<file path="src/rtl/tetris_pkg.sv">
// Shared command codes, FSM state and pending-flag bundle for the tetris move scheduler.
// Also hosts the gravity-period and command-priority helpers used by the top.
package tetris_pkg;

  typedef enum logic [2:0] {
    CMD_NONE  = 3'd0,
    CMD_ROT   = 3'd1,
    CMD_LEFT  = 3'd2,
    CMD_RIGHT = 3'd3,
    CMD_SOFT  = 3'd4,
    CMD_GRAV  = 3'd5
  } cmd_t;

  typedef enum logic [0:0] {
    ST_IDLE  = 1'b0,
    ST_ISSUE = 1'b1
  } state_t;

  typedef struct packed {
    logic rot;
    logic left;
    logic right;
    logic down;
    logic grav;
  } pend_t;

  // Gravity period in ticks, never faster than two ticks per row.
  function automatic int fall_period(input int base_fall, input logic [3:0] lvl);
    int p;
    p = base_fall - 2 * int'({28'd0, lvl});
    return (p < 2) ? 2 : p;
  endfunction

  function automatic cmd_t pick_cmd(input pend_t p);
    cmd_t c;
    if (p.rot)        c = CMD_ROT;
    else if (p.left)  c = CMD_LEFT;
    else if (p.right) c = CMD_RIGHT;
    else if (p.down)  c = CMD_SOFT;
    else if (p.grav)  c = CMD_GRAV;
    else              c = CMD_NONE;
    return c;
  endfunction

endpackage

</file>
<file path="src/rtl/das_channel.sv">
// One button's press edge plus delayed auto-shift repeat, paced by the game tick.
// Press/rpt are combinational one-cycle pulses; release clears the hold count; no backpressure.
module das_channel
  import tetris_pkg::*;
#(
  parameter int DAS_DELAY = 10,
  parameter int DAS_RATE  = 3
) (
  input  logic gm_clk,
  input  logic gm_rst_n,
  input  logic btn,
  input  logic tick,
  output logic press,
  output logic rpt
);

  localparam int MAXV = (DAS_DELAY > DAS_RATE) ? DAS_DELAY : DAS_RATE;
  localparam int CW   = (MAXV > 1) ? $clog2(MAXV) : 1;

  logic          btn_q;
  logic          rpt_mode;
  logic [CW-1:0] cnt;
  logic          limit_hit;

  assign press     = btn & ~btn_q;
  assign limit_hit = rpt_mode ? (cnt == CW'(DAS_RATE - 1)) : (cnt == CW'(DAS_DELAY - 1));
  assign rpt       = btn & ~press & tick & limit_hit;

  // The press cycle itself never counts as a held tick.
  always_ff @(posedge gm_clk or negedge gm_rst_n) begin
    if (!gm_rst_n) begin
      btn_q    <= 1'b0;
      rpt_mode <= 1'b0;
      cnt      <= '0;
    end else begin
      btn_q <= btn;
      if (!btn || press) begin
        cnt      <= '0;
        rpt_mode <= 1'b0;
      end else if (tick) begin
        if (limit_hit) begin
          cnt      <= '0;
          rpt_mode <= 1'b1;
        end else begin
          cnt <= cnt + 1'b1;
        end
      end
    end
  end

endmodule

</file>
<file path="src/rtl/tetris_move_scheduler.sv">
// Turns buttons, DAS repeats and gravity into one-at-a-time core commands; 2 cycles pending->offer.
// cmd_valid/cmd hold until cmd_ready; new requests coalesce into one pending flag per source.
module tetris_move_scheduler
  import tetris_pkg::*;
#(
  parameter int TICK_DIV   = 1666667,
  parameter int BASE_FALL  = 30,
  parameter int DAS_DELAY  = 10,
  parameter int DAS_RATE   = 3,
  parameter int LEVEL_STEP = 1000
) (
  input  logic        gm_clk,
  input  logic        gm_rst_n,
  input  logic        down,
  input  logic        left,
  input  logic        right,
  input  logic        rott,
  input  logic        game_active,
  input  logic [15:0] score,
  output logic        cmd_valid,
  output cmd_t        cmd,
  input  logic        cmd_ready,
  output logic [3:0]  level
);

  localparam int TW = (TICK_DIV > 1) ? $clog2(TICK_DIV) : 1;
  localparam int GW = $clog2(BASE_FALL + 3);

  logic [TW-1:0] tick_cnt;
  logic          tick;
  logic [3:0]    level_q;
  logic [31:0]   threshold;
  logic          lvl_up;
  int            fall_per;
  logic [GW-1:0] grav_cnt;
  logic          grav_hit;
  logic          rott_q;
  logic          l_press, l_rpt, r_press, r_rpt, d_press, d_rpt;
  logic          both_held;
  pend_t         pend, set_p, clr_p, pend_nxt;
  state_t        state;
  cmd_t          cmd_q;
  logic          accept;

  assign tick = (tick_cnt == TW'(TICK_DIV - 1));

  always_ff @(posedge gm_clk or negedge gm_rst_n) begin
    if (!gm_rst_n) tick_cnt <= '0;
    else           tick_cnt <= tick ? '0 : tick_cnt + 1'b1;
  end

  // Threshold keeps advancing after level saturates so it never re-fires on the same score.
  assign lvl_up = ({16'd0, score} >= threshold);

  always_ff @(posedge gm_clk or negedge gm_rst_n) begin
    if (!gm_rst_n) begin
      level_q   <= 4'd0;
      threshold <= 32'(LEVEL_STEP);
    end else if (lvl_up) begin
      threshold <= threshold + 32'(LEVEL_STEP);
      if (level_q != 4'd15) level_q <= level_q + 1'b1;
    end
  end

  always_comb begin
    fall_per = fall_period(BASE_FALL, level_q);
    grav_hit = tick && game_active && ((int'(32'(grav_cnt)) + 1) >= fall_per);
  end

  das_channel #(.DAS_DELAY(DAS_DELAY), .DAS_RATE(DAS_RATE)) u_das_left (
    .gm_clk   (gm_clk),
    .gm_rst_n (gm_rst_n),
    .btn      (left),
    .tick     (tick),
    .press    (l_press),
    .rpt      (l_rpt)
  );

  das_channel #(.DAS_DELAY(DAS_DELAY), .DAS_RATE(DAS_RATE)) u_das_right (
    .gm_clk   (gm_clk),
    .gm_rst_n (gm_rst_n),
    .btn      (right),
    .tick     (tick),
    .press    (r_press),
    .rpt      (r_rpt)
  );

  das_channel #(.DAS_DELAY(DAS_DELAY), .DAS_RATE(DAS_RATE)) u_das_down (
    .gm_clk   (gm_clk),
    .gm_rst_n (gm_rst_n),
    .btn      (down),
    .tick     (tick),
    .press    (d_press),
    .rpt      (d_rpt)
  );

  assign both_held = left & right;
  assign accept    = (state == ST_ISSUE) && cmd_ready;

  // Simultaneous left+right presses cancel each other; holding both silences repeats.
  always_comb begin
    set_p       = '0;
    set_p.rot   = rott & ~rott_q;
    set_p.left  = (l_press & ~r_press) | (l_rpt & ~both_held);
    set_p.right = (r_press & ~l_press) | (r_rpt & ~both_held);
    set_p.down  = d_press | d_rpt;
    set_p.grav  = grav_hit;
  end

  always_comb begin
    clr_p = '0;
    if (accept) begin
      case (cmd_q)
        CMD_ROT:   clr_p.rot   = 1'b1;
        CMD_LEFT:  clr_p.left  = 1'b1;
        CMD_RIGHT: clr_p.right = 1'b1;
        CMD_SOFT: begin
          clr_p.down = 1'b1;
          clr_p.grav = 1'b1;
        end
        CMD_GRAV:  clr_p.grav  = 1'b1;
        default:   clr_p       = '0;
      endcase
    end
  end

  assign pend_nxt = game_active ? pend_t'(set_p | (pend & ~clr_p)) : pend_t'('0);

  always_ff @(posedge gm_clk or negedge gm_rst_n) begin
    if (!gm_rst_n) begin
      pend   <= '0;
      rott_q <= 1'b0;
    end else begin
      pend   <= pend_nxt;
      rott_q <= rott;
    end
  end

  // A soft drop already moves the piece down, so it restarts the gravity period.
  always_ff @(posedge gm_clk or negedge gm_rst_n) begin
    if (!gm_rst_n) begin
      grav_cnt <= '0;
    end else if (!game_active || (accept && cmd_q == CMD_SOFT)) begin
      grav_cnt <= '0;
    end else if (tick) begin
      grav_cnt <= grav_hit ? '0 : grav_cnt + 1'b1;
    end
  end

  always_ff @(posedge gm_clk or negedge gm_rst_n) begin
    if (!gm_rst_n) begin
      state <= ST_IDLE;
      cmd_q <= CMD_NONE;
    end else begin
      case (state)
        ST_IDLE: begin
          if (game_active && (|pend)) begin
            state <= ST_ISSUE;
            cmd_q <= pick_cmd(pend);
          end
        end
        ST_ISSUE: begin
          if (cmd_ready) begin
            state <= ST_IDLE;
            cmd_q <= CMD_NONE;
          end
        end
        default: begin
          state <= ST_IDLE;
          cmd_q <= CMD_NONE;
        end
      endcase
    end
  end

  assign cmd_valid = (state == ST_ISSUE);
  assign cmd       = cmd_q;
  assign level     = level_q;

endmodule

</file>
<file path="config.mk">
export PLATFORM = ihp-sg13g2
export DESIGN_NAME = tetris_move_scheduler
export DESIGN_NICKNAME = d
export VERILOG_FILES = /design/src/rtl/tetris_pkg.sv /design/src/rtl/das_channel.sv /design/src/rtl/tetris_move_scheduler.sv
export SDC_FILE = /design/constraint.sdc
export NUM_CORES = 1
export LEC_CHECK = 0
export BUFFER_PORTS_ARGS = -buffer_cell sg13g2_buf_1
export CORE_MARGIN = 20
export CORE_UTILIZATION = 50
export DETAILED_ROUTE_END_ITERATION = 6
export PLACE_DENSITY = 0.67
export SKIP_CTS_REPAIR_TIMING = 1
export SLEW_MARGIN = 20
export SYNTH_ARGS = -nofsm -noshare
export SYNTH_HDL_FRONTEND = slang
export SYNTH_SLANG_ARGS = --single-unit
</file>
<file path="constraint.sdc">
create_clock -name gm_clk -period 1.6 [get_ports gm_clk]
set_input_delay 0.08 -clock gm_clk [delete_from_list [all_inputs] [get_ports gm_clk]]
set_output_delay 0.08 -clock gm_clk [all_outputs]
set_load 0.01 [all_outputs]
</file>
## After elaboration in Yosys (flattened, before gate mapping)

Cells that the tools add are included.

| cells by class | value |
|---|---|
| order comparisons | 3 |
| bitwise logic cells | 33 |
| multiplexer cells | 44 |
| add/subtract/negate cells | 9 |
| equal/unequal tests | 15 |
| reduce and logical (&&, ||, !) cells | 27 |

Operator list:

| kind | number |
|---|---|
| 4-bit two-way mux | 9 |
| 32-bit by 10-bit adder with 32-bit output (second input constant) | 1 |
| 16-bit by 32-bit greater-or-equal comparator with 1-bit output | 1 |
| 8-bit by 32-bit greater-or-equal comparator with 1-bit output | 1 |
| 32-bit two-way mux | 1 |
| 21-bit by 1-bit adder with 21-bit output (second input constant) | 1 |
| 21-bit equality test (second input constant) | 1 |
| 21-bit two-way mux | 1 |
| 3-bit two-way mux | 7 |
| 1-bit two-way mux | 19 |
| 1-bit AND | 18 |
| 6-bit two-way mux | 3 |
| 4-bit by 1-bit adder with 4-bit output (second input constant) | 4 |
| 2-bit nonzero test | 7 |
| 4-bit by 2-bit equality test with 1-bit output (second input constant) | 3 |
| 4-bit equality test (second input constant) | 3 |
| 5-bit two-way mux | 2 |
| 2-bit AND reduction | 5 |
| 1-bit NOT | 9 |
| 6-bit by 1-bit adder with 7-bit output (second input constant) | 1 |
| 6-bit by 1-bit adder with 6-bit output (second input constant) | 1 |
| 3-bit by 2-bit equality test with 1-bit output (second input constant) | 2 |
| 3-bit equality test (second input constant) | 2 |
| 6-bit by 3-bit < comparator with 1-bit output (second input constant) | 1 |
| other kinds (15) | 28 |

| storage, ports and cells | value |
|---|---|
| bits of input ports | 24 |
| bits in registers | 91 |

## Longest topological paths before layout

Gate-level depths: netlist of the first run.

| logic depth | value |
|---|---|
| depth after elaboration | 10 |
| depth in mapped cells | 10 |

## By module

A second synthesis of the first run with hierarchy kept.

| second synthesis, totals | value |
|---|---|
| cells, all modules | 457 |
| area total of the unflattened synthesis | 7919.5 sq um |

Modules (own cells, without submodules):

| module | cells an instance | sequential area each (sq um) | times used | area each (sq um) |
|---|---|---|---|---|
| tetris_move_scheduler | 349 | 3429.2 | 1 | 6145.0 |
| das_channel | 36 | 293.9 | 3 | 591.5 |

## Worst setup path before layout of the first run

OpenSTA, ideal clock, no wires.

| path | value |
|---|---|
| path type | reg2reg |
| start | register tick_cnt[0] |
| end | register tick_cnt[20] |
| clock period less this slack | 1.435 ns |
| arrival time | 1.315 ns |
| path buffers | 2 |
| stages on the path, launching flop included | 10 |
| setup slack | 0.165 ns |
| library setup time | 0.120 ns |
| data required time | 1.480 ns |
| cells stage by stage | dfrbpq_1 buf_8 and4_2 and4_1 buf_8 nand4_1 nor3_2 nand4_1 xor2_1 nor2_2 |

| on the way | value |
|---|---|
| cells in the longest elaborated chain, start to end | 2 |

Ends and longest elaborated chain:

| item | RTL line | text |
|---|---|---|
| start, declared | tetris_move_scheduler.sv:29 | `logic [TW-1:0] tick_cnt;` |
| start signal, assigned | tetris_move_scheduler.sv:49 | `else tick_cnt <= tick ? '0 : tick_cnt + 1'b1;` |
| 21-bit by 1-bit adder with 21-bit output / 21-bit equality test (equally long branches) | tetris_move_scheduler.sv:49, tetris_move_scheduler.sv:45 |  |
| 21-bit two-way mux (*) | tetris_move_scheduler.sv:49 |  |

Mark *: on every way between the ends. The rest lies on a longest branch, timed or not.
A chain may end at the register's enable or synchronous reset.

## Worst setup path after layout of the first run

Ends and elaborated chain as after synthesis.

==> results.toml, run 1 <==
[power_and_ir_drop]
ir_drop_uv = 10700
internal-power_uw = 4500
p_clk_share_pct = 23.1
p_seq_share_pct = 61.2
switching_power_uw = 1170
p_leak_uw = 0.454
power_density_nw_per_um2 = 658
power_frac_comb_pct = 15.7
switching_share_pct = 20.6
total_power_uw = 5660

[die]
core_um2 = 15200
die_w_um = 166
die_h_um = 166
tap_cells = 0
io_pins = 32
initial_utilization_pct = 52.3
std_cell_rows = 32
dieArea_um2 = 27600

[placed_design]
port-buffer-count = 28
globalplace.congestion = 0.505
place_hpwl_mm = 8.24
placed_cells = 497

[critical_path]
cp_cell_sequence = "and4_2, and4_1, nand4_1, nor3_2, nand4_1, xor2_1, nor2_2"
crit_path_top_delay_cell = "dfrbpq_1"
cpMostUsedCell = "nand4_1"
crit_type = "flop to flop"
cp_max_fo = 6
slowest_delay_ns = 0.23
worstPathRequired_ns = 1.81
crit_path_end_kind = "flop"
worstPathArrival_ns = 1.68
crit_path_start_kind = "flop"

[logic_synthesis]
synth_area_um2 = 7950
ys_types = 33
synthCells = 476
synth-seq-cells = 88
syn_nets = 500
netlist.area_leader.share_pct = 54.2
syn_avg_cell_area_um2 = 16.7
synthTopCellsByArea = "dfrbpq_1 54%, nor2_1 4.9%, xnor2_1 4.0%, nand2_1 3.6%, o21ai_1 3.3%"
ys.warnings.count = 1
ys_seq_area_share_pct = 54.2
synth_top_area_cell = "dfrbpq_1"

[timing]
finClkSkew_ns = 0.00328
fin_setup_tns_ns = 0
finalSetupViolCount = 0
rsz0062_at_grt = "false"
timing.fmax_ghz = 0.683
maxSlewViolCount = 0
relSlewSlack_pct = 86.4
drv_fanout = 1
finalHoldViolations = 0
worst_pin_slew_ns = 0.341
period_needed_ns = 1.46
layout_worst_path_cycle_share_pct = 91.5

[global_route]
grt_pass1_wl_mm = 18.2
antenna_found_initial = 0
grt_pass1_vias = 3297
grt_use_total_pct = 5.51
grt_max_degree = 17
grt_overflow = 0

[finish]
fin_cells = 529
drive_above_1_share_pct = 6.24
fill_cells = 827
multi_input_area_um2 = 3150
area_growth_pct = 8.28
regArea_um2 = 4310
num-nets-final = 547
fin_util_pct = 56.6
diodes = 0

[flow_run]
cap_violations = 0

[status]
outcome = "finished with violations"
violations = "max-fanout violations"

[route]
drt-wirelength-per-cell_um = 20.6
first_pass_iters = 4
num_vias = 3242
remaining_drc_errors = 0
ant_nets = 0
drt_iter0_markers = 102
drt_wl_total_mm = 10.9
vias_per_cell = 6.13

[hold_path]
min_path_type = "input port to async pin"

[cts]
insertion_delay_ns = 0.33
cts_sinks = 88
numCtsBuffers = 17
cts_root_buf = "buf_4"
clk_pin_slew_ns = 0.03
clockBufferDepth = 2
tritoncts = "built"
cts_max_level = 4
-- synthesized netlist by cell type --
| cell | instances |
|---|---|
| o21ai_1 | 29 |
| nor3_2 | 1 |
| a21oi_2 | 1 |
| a22oi_1 | 9 |
| or2_1 | 3 |
| a21o_1 | 3 |
| a221oi_1 | 2 |
| nand3_1 | 25 |
| buf_8 | 2 |
| dfrbpq_1 | 88 |
| nor4_1 | 14 |
| nor3_1 | 8 |
| or4_1 | 3 |
| nor2b_1 | 8 |
| xnor2_1 | 22 |
| buf_2 | 7 |
| nor4_2 | 1 |
| buf_1 | 28 |
| and4_2 | 1 |
| and4_1 | 3 |
| a21oi_1 | 28 |
| nand2_1 | 39 |
| and2_1 | 11 |
| nor2_2 | 1 |
| buf_4 | 2 |
| inv_1 | 28 |
| nor2_1 | 54 |
| nand4_1 | 12 |
| mux2_1 | 2 |
| nand2b_1 | 18 |
| xor2_1 | 16 |
| and3_1 | 3 |
| nand3b_1 | 4 |
-- worst paths after layout --
path	from	endpoint	slack, ns	depth (start not counted)
setup / recovery	tick_cnt[0]	tick_cnt[20]	0.14	7
hold / removal	gm_rst_n	u_das_right.rpt_mode	0.10	1
setup reg to reg	tick_cnt[0]	tick_cnt[20]	0.14	7
hold reg to reg	threshold[30]	threshold[30]	0.21	0
max in group asynchronous	gm_rst_n	u_das_down.rpt_mode	1.08	3
min in group gm_clk	threshold[30]	threshold[30]	0.21	0
-- registers in the layout, indices dropped and copies added, names as in the netlist --
signal and cells:
tick_cnt 21, cmd 3, u_das_down.cnt 4, u_das_right.cnt 4
pend 5, u_das_left.rpt_mode 1, u_das_down.rpt_mode 1, rott_q 1
u_das_right.btn_q 1, u_das_right.rpt_mode 1, level 4, cmd_valid 1
grav_cnt 6, u_das_left.btn_q 1, threshold 29, u_das_left.cnt 4
u_das_down.btn_q 1
-- per-stage QoR --
step / instance area, um^2 / setup slack, ns / hold WS (ns)
after detailed placement: 8070 / 0.107 / 0.183
after global routing: 8610 / 0.00942 / 0.0975
final: 8610 / 0.136 / 0.100
after floorplan: 7950 / 0.165 / 0.112
after global placement: 8070 / 0.152 / 0.183
after CTS: 8500 / 0.102 / -0.174
-- cells by family (layout without fill, tap and decap cells) --
group           count (synthesis)  count (layout)  synth area share [%]
simple gates                  209             209                  23.4
flops                          88              88                  54.2
compound gates                 72              72                  8.76
buf+inv                        67             120                  6.23
xor+xnor                       38              38                  6.94
mux                             2               2                 0.456
-- cell type report --
cell class / count / area share, %
sequential: 88 / 50.1
multi-input combinational: 321 / 36.5
timing repair buffer: 67 / 6.57
clock buffer: 17 / 4.55
inverter: 28 / 1.77
clock inverter: 8 / 0.506
-- metal layers --
metal,up-vias,track usage [%],routed length (um)
Metal2,1449,12.8,5510
Metal4,0,0.0162,131
Metal5,-,0,0
Metal3,36,9.56,5260
Metal1,1757,-,-
-- power by group through the flow --
stage | Clock, uW | Combinational [uW] | Sequential, uW
final | 1310 | 888 | 3470
after global placement | 0 | 852 | 3490
after detailed placement | 0 | 878 | 3500
after floorplan | 0 | 699 | 3450
after global routing | 1430 | 1000 | 3500
after CTS | 1350 | 881 | 3470
-- worst max-delay path, delay by kind of cell (launching register included) --
kind / cells / cell delay, ns
and+or+nand+nor: 6 / 0.98
DFF: 1 / 0.23
xor gates and xnor gates: 1 / 0.13
-- cells in the final DEF, fill, tap and decap left out, drive strengths merged, types with 4 or more instances in the layout --
master	instances
o21ai	29
xor2	16
nand2b	18
and4	4
nand3b	4
nor3	9
a21oi	29
dlygate4sd3	6
xnor2	22
nor2	55
nand3	25
inv	36
nand2	39
a22oi	9
nand4	12
and2	11
nor2b	8
buf	78
dfrbpq	88
nor4	15
No activity file was read; power rests on OpenSTA's default activity.
==> run 2, diff against run 1 <==
==> constraint.sdc (replaced) <==
create_clock -name gm_clk -period 1.6 [get_ports gm_clk]
set_input_delay 0.32 -clock gm_clk [delete_from_list [all_inputs] [get_ports gm_clk]]
set_output_delay 0.32 -clock gm_clk [all_outputs]
set_load 0.01 [all_outputs]
==> results.toml, run 2 (synthesized netlist as in run 1, its figures left out) <==
[status]
outcome = "finished with violations"
violations = "max-fanout violations"

[global_route]
antenna_found_initial = 0
grt_pass1_vias = 3358
grt_use_total_pct = 5.76
grt_max_degree = 17
grt_overflow = 0
grt_pass1_wl_mm = 19.1

[critical_path]
crit_path_end_kind = "flop"
worstPathArrival_ns = 1.67
path_delay_family = "simple AND/OR/NAND/NOR gates"
slowest_delay_ns = 0.23
worstPathRequired_ns = 1.82
cp_cell_sequence = "and4_2, and4_1, nand4_1, nor3_2, nand4_1, xor2_1, nor2_2"
crit_path_top_delay_cell = "dfrbpq_1"
cp_max_fo = 5
critPathBufInv = 0
crit_type = "flop to flop"
cpMostUsedCell = "nand4_1"
crit_path_start_kind = "flop"

[power_and_ir_drop]
power_density_nw_per_um2 = 668
p_leak_uw = 0.459
ir_drop_uv = 13900

[finish]
drive_above_1_share_pct = 5.92
layout_common_cells = "88 x dfrbpq_1, 54 x nor2_1, 54 x buf_1, 39 x nand2_1, 36 x inv_1"
top_regs = "threshold (29), tick_cnt (21), grav_cnt (6)"
area_growth_pct = 7.35
top_register = "threshold"
num-nets-final = 542
postLayoutCellArea_um2 = 8540
largest_reg_flops = 29
fill_cells = 824
diodes = 0
final_common_cell = "dfrbpq_1"

[die]
io_pins = 32
initial_utilization_pct = 52.3
tap_cells = 0
core_um2 = 15200
std_cell_rows = 32
dieArea_um2 = 27600
die_h_um = 166
die_w_um = 166

[timing]
whs_ns = 0.0805
rsz0062_at_grt = "false"
finClkSkew_ns = 0.00666
finalSetupViolCount = 0
period_needed_ns = 1.45
layout_worst_path_cycle_share_pct = 90.4
relSlewSlack_pct = 85.3
maxSlewViolCount = 0
finalHoldViolations = 0
timing.fmax_ghz = 0.692
drv_fanout = 1
worst_pin_slew_ns = 0.369

[cts]
tritoncts = "built"
cts_sinks = 88
cts_root_buf = "buf_4"
numCtsBuffers = 17
clk_pin_slew_ns = 0.03
cts_max_level = 4
insertion_delay_ns = 0.34
clockBufferDepth = 2

[route]
vias_per_cell = 6.07
wl_metal2_mm = 5.89
num_vias = 3182
ant_nets = 0
first_pass_iters = 4
drt-wirelength-per-cell_um = 21.3
drt_iter0_markers = 129
highest_layer = "Metal4"
remaining_drc_errors = 0
drt_wl_total_mm = 11.2
route.metal4.wl_um = 174
wl_metal3_mm = 5.09

[placed_design]
globalplace.congestion = 0.511
port-buffer-count = 28
placed_area_um2 = 8090
place_hpwl_mm = 8.53

[hold_path]
min_path_type = "input port to flop"

[flow_run]
cap_violations = 0
## run 2: where the power goes
group | internal (uW) | switching, uW
logic | 431 | 499
registers | 3310 | 159
clock network | 769 | 537
total | 4510 | 1190
## run 2: area by class of cell
cell class / instances / area [um^2] / share of cell area, %
Multi-Input combinational cell: 321 / 3150 / 36.9
Clock buffer: 17 / 392 / 4.59
Clock inverter: 8 / 43.5 / 0.510
Sequential cell: 88 / 4310 / 50.5
Timing Repair Buffer: 62 / 484 / 5.67
Inverter: 28 / 152 / 1.79
## run 2: metrics by stage
step	TNS, ns	util [%]	total power (uW)	instances	setup WS [ns]
2_1_floorplan	0	-	4150	476	0.165
3_3_place_gp	0	53.2	4370	499	0.0214
3_5_place_dp	-0.0427	53.2	4420	499	-0.0263
4_1_cts	0	56.1	5730	524	0.121
5_1_grt	0	56.1	5960	524	0.0150
6_report	0	56.1	5700	524	0.154
## run 2: final timing paths
| path | from | end | slack [ns] | cells past startpoint |
|---|---|---|---|---|
| worst max-delay path | tick_cnt[1] | tick_cnt[20] | 0.15 | 7 |
| worst min-delay path | rott | rott_q | 0.08 | 1 |
| worst max register to register | tick_cnt[1] | tick_cnt[20] | 0.15 | 7 |
| worst min register to register | threshold[31] | threshold[31] | 0.21 | 0 |
| max in group asynchronous | gm_rst_n | threshold[13] | 0.82 | 3 |
| min in group asynchronous | gm_rst_n | tick_cnt[6] | 0.33 | 1 |
## run 2: per-layer routing
metal   track usage [%]  vias to the layer above
Metal1                -                     1755
Metal2             14.1                     1387
Metal3             9.40                       40
Metal4           0.0487                        0
Metal5                0                        -
==> run 3, diff against run 2 <==
Settings changed: BUFFER_PORTS_ARGS -buffer_cell sg13g2_buf_1 to default, CAP_MARGIN from default to 20, DONT_BUFFER_PORTS from default to 1, PLACE_DENSITY 0.67 to 0.65, SYNTH_HIERARCHICAL from default to 1.
==> results.toml, run 3 <==
[timing]
layout_worst_path_cycle_share_pct = 94.7
finalWorstSetupSlack_ns = 0.0847
finalHoldViolations = 0
drv_fanout = 1
maxSlewViolCount = 0
finalSetupViolCount = 0
worst_pin_slew_ns = 0.255
period_needed_ns = 1.52
relSlewSlack_pct = 89.8
whs_ns = 0.0616
rsz0062_at_grt = "true"
finClkSkew_ns = 0.00390
timing.fmax_ghz = 0.660

[finish]
num-nets-final = 507
final_common_cell = "dfrbpq_1"
top_regs = "threshold (29), tick_cnt (21), grav_cnt (6)"
diodes = 0
multi_input_area_um2 = 3410
fill_cells = 803
regArea_um2 = 4310
drive_above_1_share_pct = 7.77
largest_reg_flops = 29
area_growth_pct = 7.35
layout_common_cells = "88 x dfrbpq_1, 43 x nor2_1, 40 x nand2_1, 27 x o21ai_1, 24 x a21oi_1"
top_register = "threshold"
fin_cells = 489

[die]
initial_utilization_pct = 52.3
std_cell_rows = 32
die_h_um = 166
tap_cells = 0
core_um2 = 15200
dieArea_um2 = 27500
io_pins = 32
die_w_um = 166

[route]
vias_per_cell = 6.52
drt-wirelength-per-cell_um = 24.2
drt_iter0_markers = 144
drt_wl_total_mm = 11.8
num_vias = 3187
remaining_drc_errors = 0
first_pass_iters = 4
ant_nets = 0

[logic_synthesis]
ys_types = 26
ys_seq_area_share_pct = 54.4
synth_area_um2 = 7920
synth_top_area_cell = "dfrbpq_1"
synthCells = 457
synth_commonest_cells = "88 x dfrbpq_1, 44 x nor2_1, 40 x nand2_1"
synth_most_common_cell = "dfrbpq_1"
ys.flop_type = "dfrbpq_1"
syn_avg_cell_area_um2 = 17.3
ys.warnings.count = 6
synthTopCellsByArea = "dfrbpq_1 54%, nor2_1 4.0%, nand2_1 3.7%, xor2_1 3.7%, xnor2_1 3.5%"
syn_nets = 481
synth-seq-cells = 88
netlist.area_leader.share_pct = 54.4

[global_route]
antenna_found_initial = 0
grt_pass1_vias = 3254
grt_max_degree = 89
grt_use_total_pct = 5.89
grt_overflow = 0
grt_pass1_wl_mm = 19.3

[placed_design]
placed_cells = 457
port-buffer-count = 0
globalplace.congestion = 0.474
place_hpwl_mm = 8.36
place_ws_ns = 0.0243

[power_and_ir_drop]
ir_drop_uv = 10400
power_density_nw_per_um2 = 522
total_power_uw = 4440
p_leak_uw = 0.458

[critical_path]
crit_path_end_kind = "flop"
crit_type = "flop to flop"
ff2ff_path_depth = 9
worstPathRequired_ns = 1.81
rr_startpoint = "tick_cnt[10]"
crit_path_start_kind = "flop"
r2r-end = "pend[3]"
cp_max_fo = 6
worstPathArrival_ns = 1.72
ff2ff_setup_slack_ns = 0.08

[cts]
numCtsBuffers = 17
cts_root_buf = "buf_4"
insertion_delay_ns = 0.34
clk_pin_slew_ns = 0.04
tritoncts = "built"
clockBufferDepth = 2
cts_sinks = 88
cts_max_level = 4

[hold_path]
min_path_type = "input port to flop"
min-delay-start = "cmd_ready"
worstHoldEndpoint = "cmd_valid"
whs_path_depth = 1

[status]
outcome = "finished with violations"
violations = "max-fanout violations"

[flow_run]
cap_violations = 0
run 3: cell types whose count changed after synthesis, sizes merged, moves of 5 or more:
cell | before | now
buf | 39 | 22
inv | 28 | 15
nor2 | 55 | 44
nor2b | 8 | 19
and4 | 4 | 12
nand3b | 4 | 11
a21oi | 29 | 24
nor3 | 9 | 4
run 3: how the worst max path moves through the flow:
stage	from	endpoint	cells past startpoint	slack, ns
6_report	tick_cnt[10]	pend[3]	9	0.08
2_1_floorplan	tick_cnt[9]	pend[2]	9	0.01
4_1_cts	tick_cnt[10]	u_das_down/cnt[3]	9	0.02
3_5_place_dp	score[15]	threshold[16]	8	0.02
3_3_place_gp	tick_cnt[10]	u_das_right/cnt[2]	10	0.05
5_1_grt	tick_cnt[11]	u_das_left/cnt[2]	10	-0.002
run 3: per-stage QoR:
stage	instance area [um^2]	TNS [ns]	util, %
6_report	8500	0	56.1
5_1_grt	8500	-0.00219	56.1
4_1_cts	8360	0	55.2
3_5_place_dp	7930	0	52.3
3_3_place_gp	7930	0	52.3
2_1_floorplan	7930	0	-
run 3: cell families after synthesis:
logic type                share of synthesized area [%]
and+or+nand+nor                                    25.7
DFF                                                54.4
AOI/OAI and AO/OA                                  8.29
xor gates and xnor gates                           7.15
buffers and inverters                              3.05
muxes                                              1.37
run 3: power breakdown:
group,internal (uW),switching [uW],total [uW]
registers,2990,20.9,3010
clock network,769,558,1330
logic,38.8,57.5,96.3
total,3800,636,4440
run 3: area by class of cell:
| cell class | instances | area share [%] |
|---|---|---|
| Clock inverter | 8 | 0.512 |
| Sequential cell | 88 | 50.7 |
| Inverter | 15 | 0.960 |
| Multi-Input combinational cell | 332 | 40.1 |
| Clock buffer | 17 | 4.61 |
| Timing Repair Buffer | 29 | 3.07 |
run 3: critical path: stages (launching register included):
cell and delay [ns]:
dfrbpq_1 0.20, and3_2 0.16, and4_1 0.17, nand4_1 0.11
nor4_2 0.13, buf_2 0.15, nor2b_2 0.13, and4_1 0.18
a22oi_1 0.08, a21oi_1 0.07
run 3: metal layers:
metal,up-vias,global-route usage [%],routed length (um)
Metal1,1704,-,-
Metal5,-,0,0
Metal3,36,9.67,5250
Metal4,0,0,178
Metal2,1447,14.4,6390
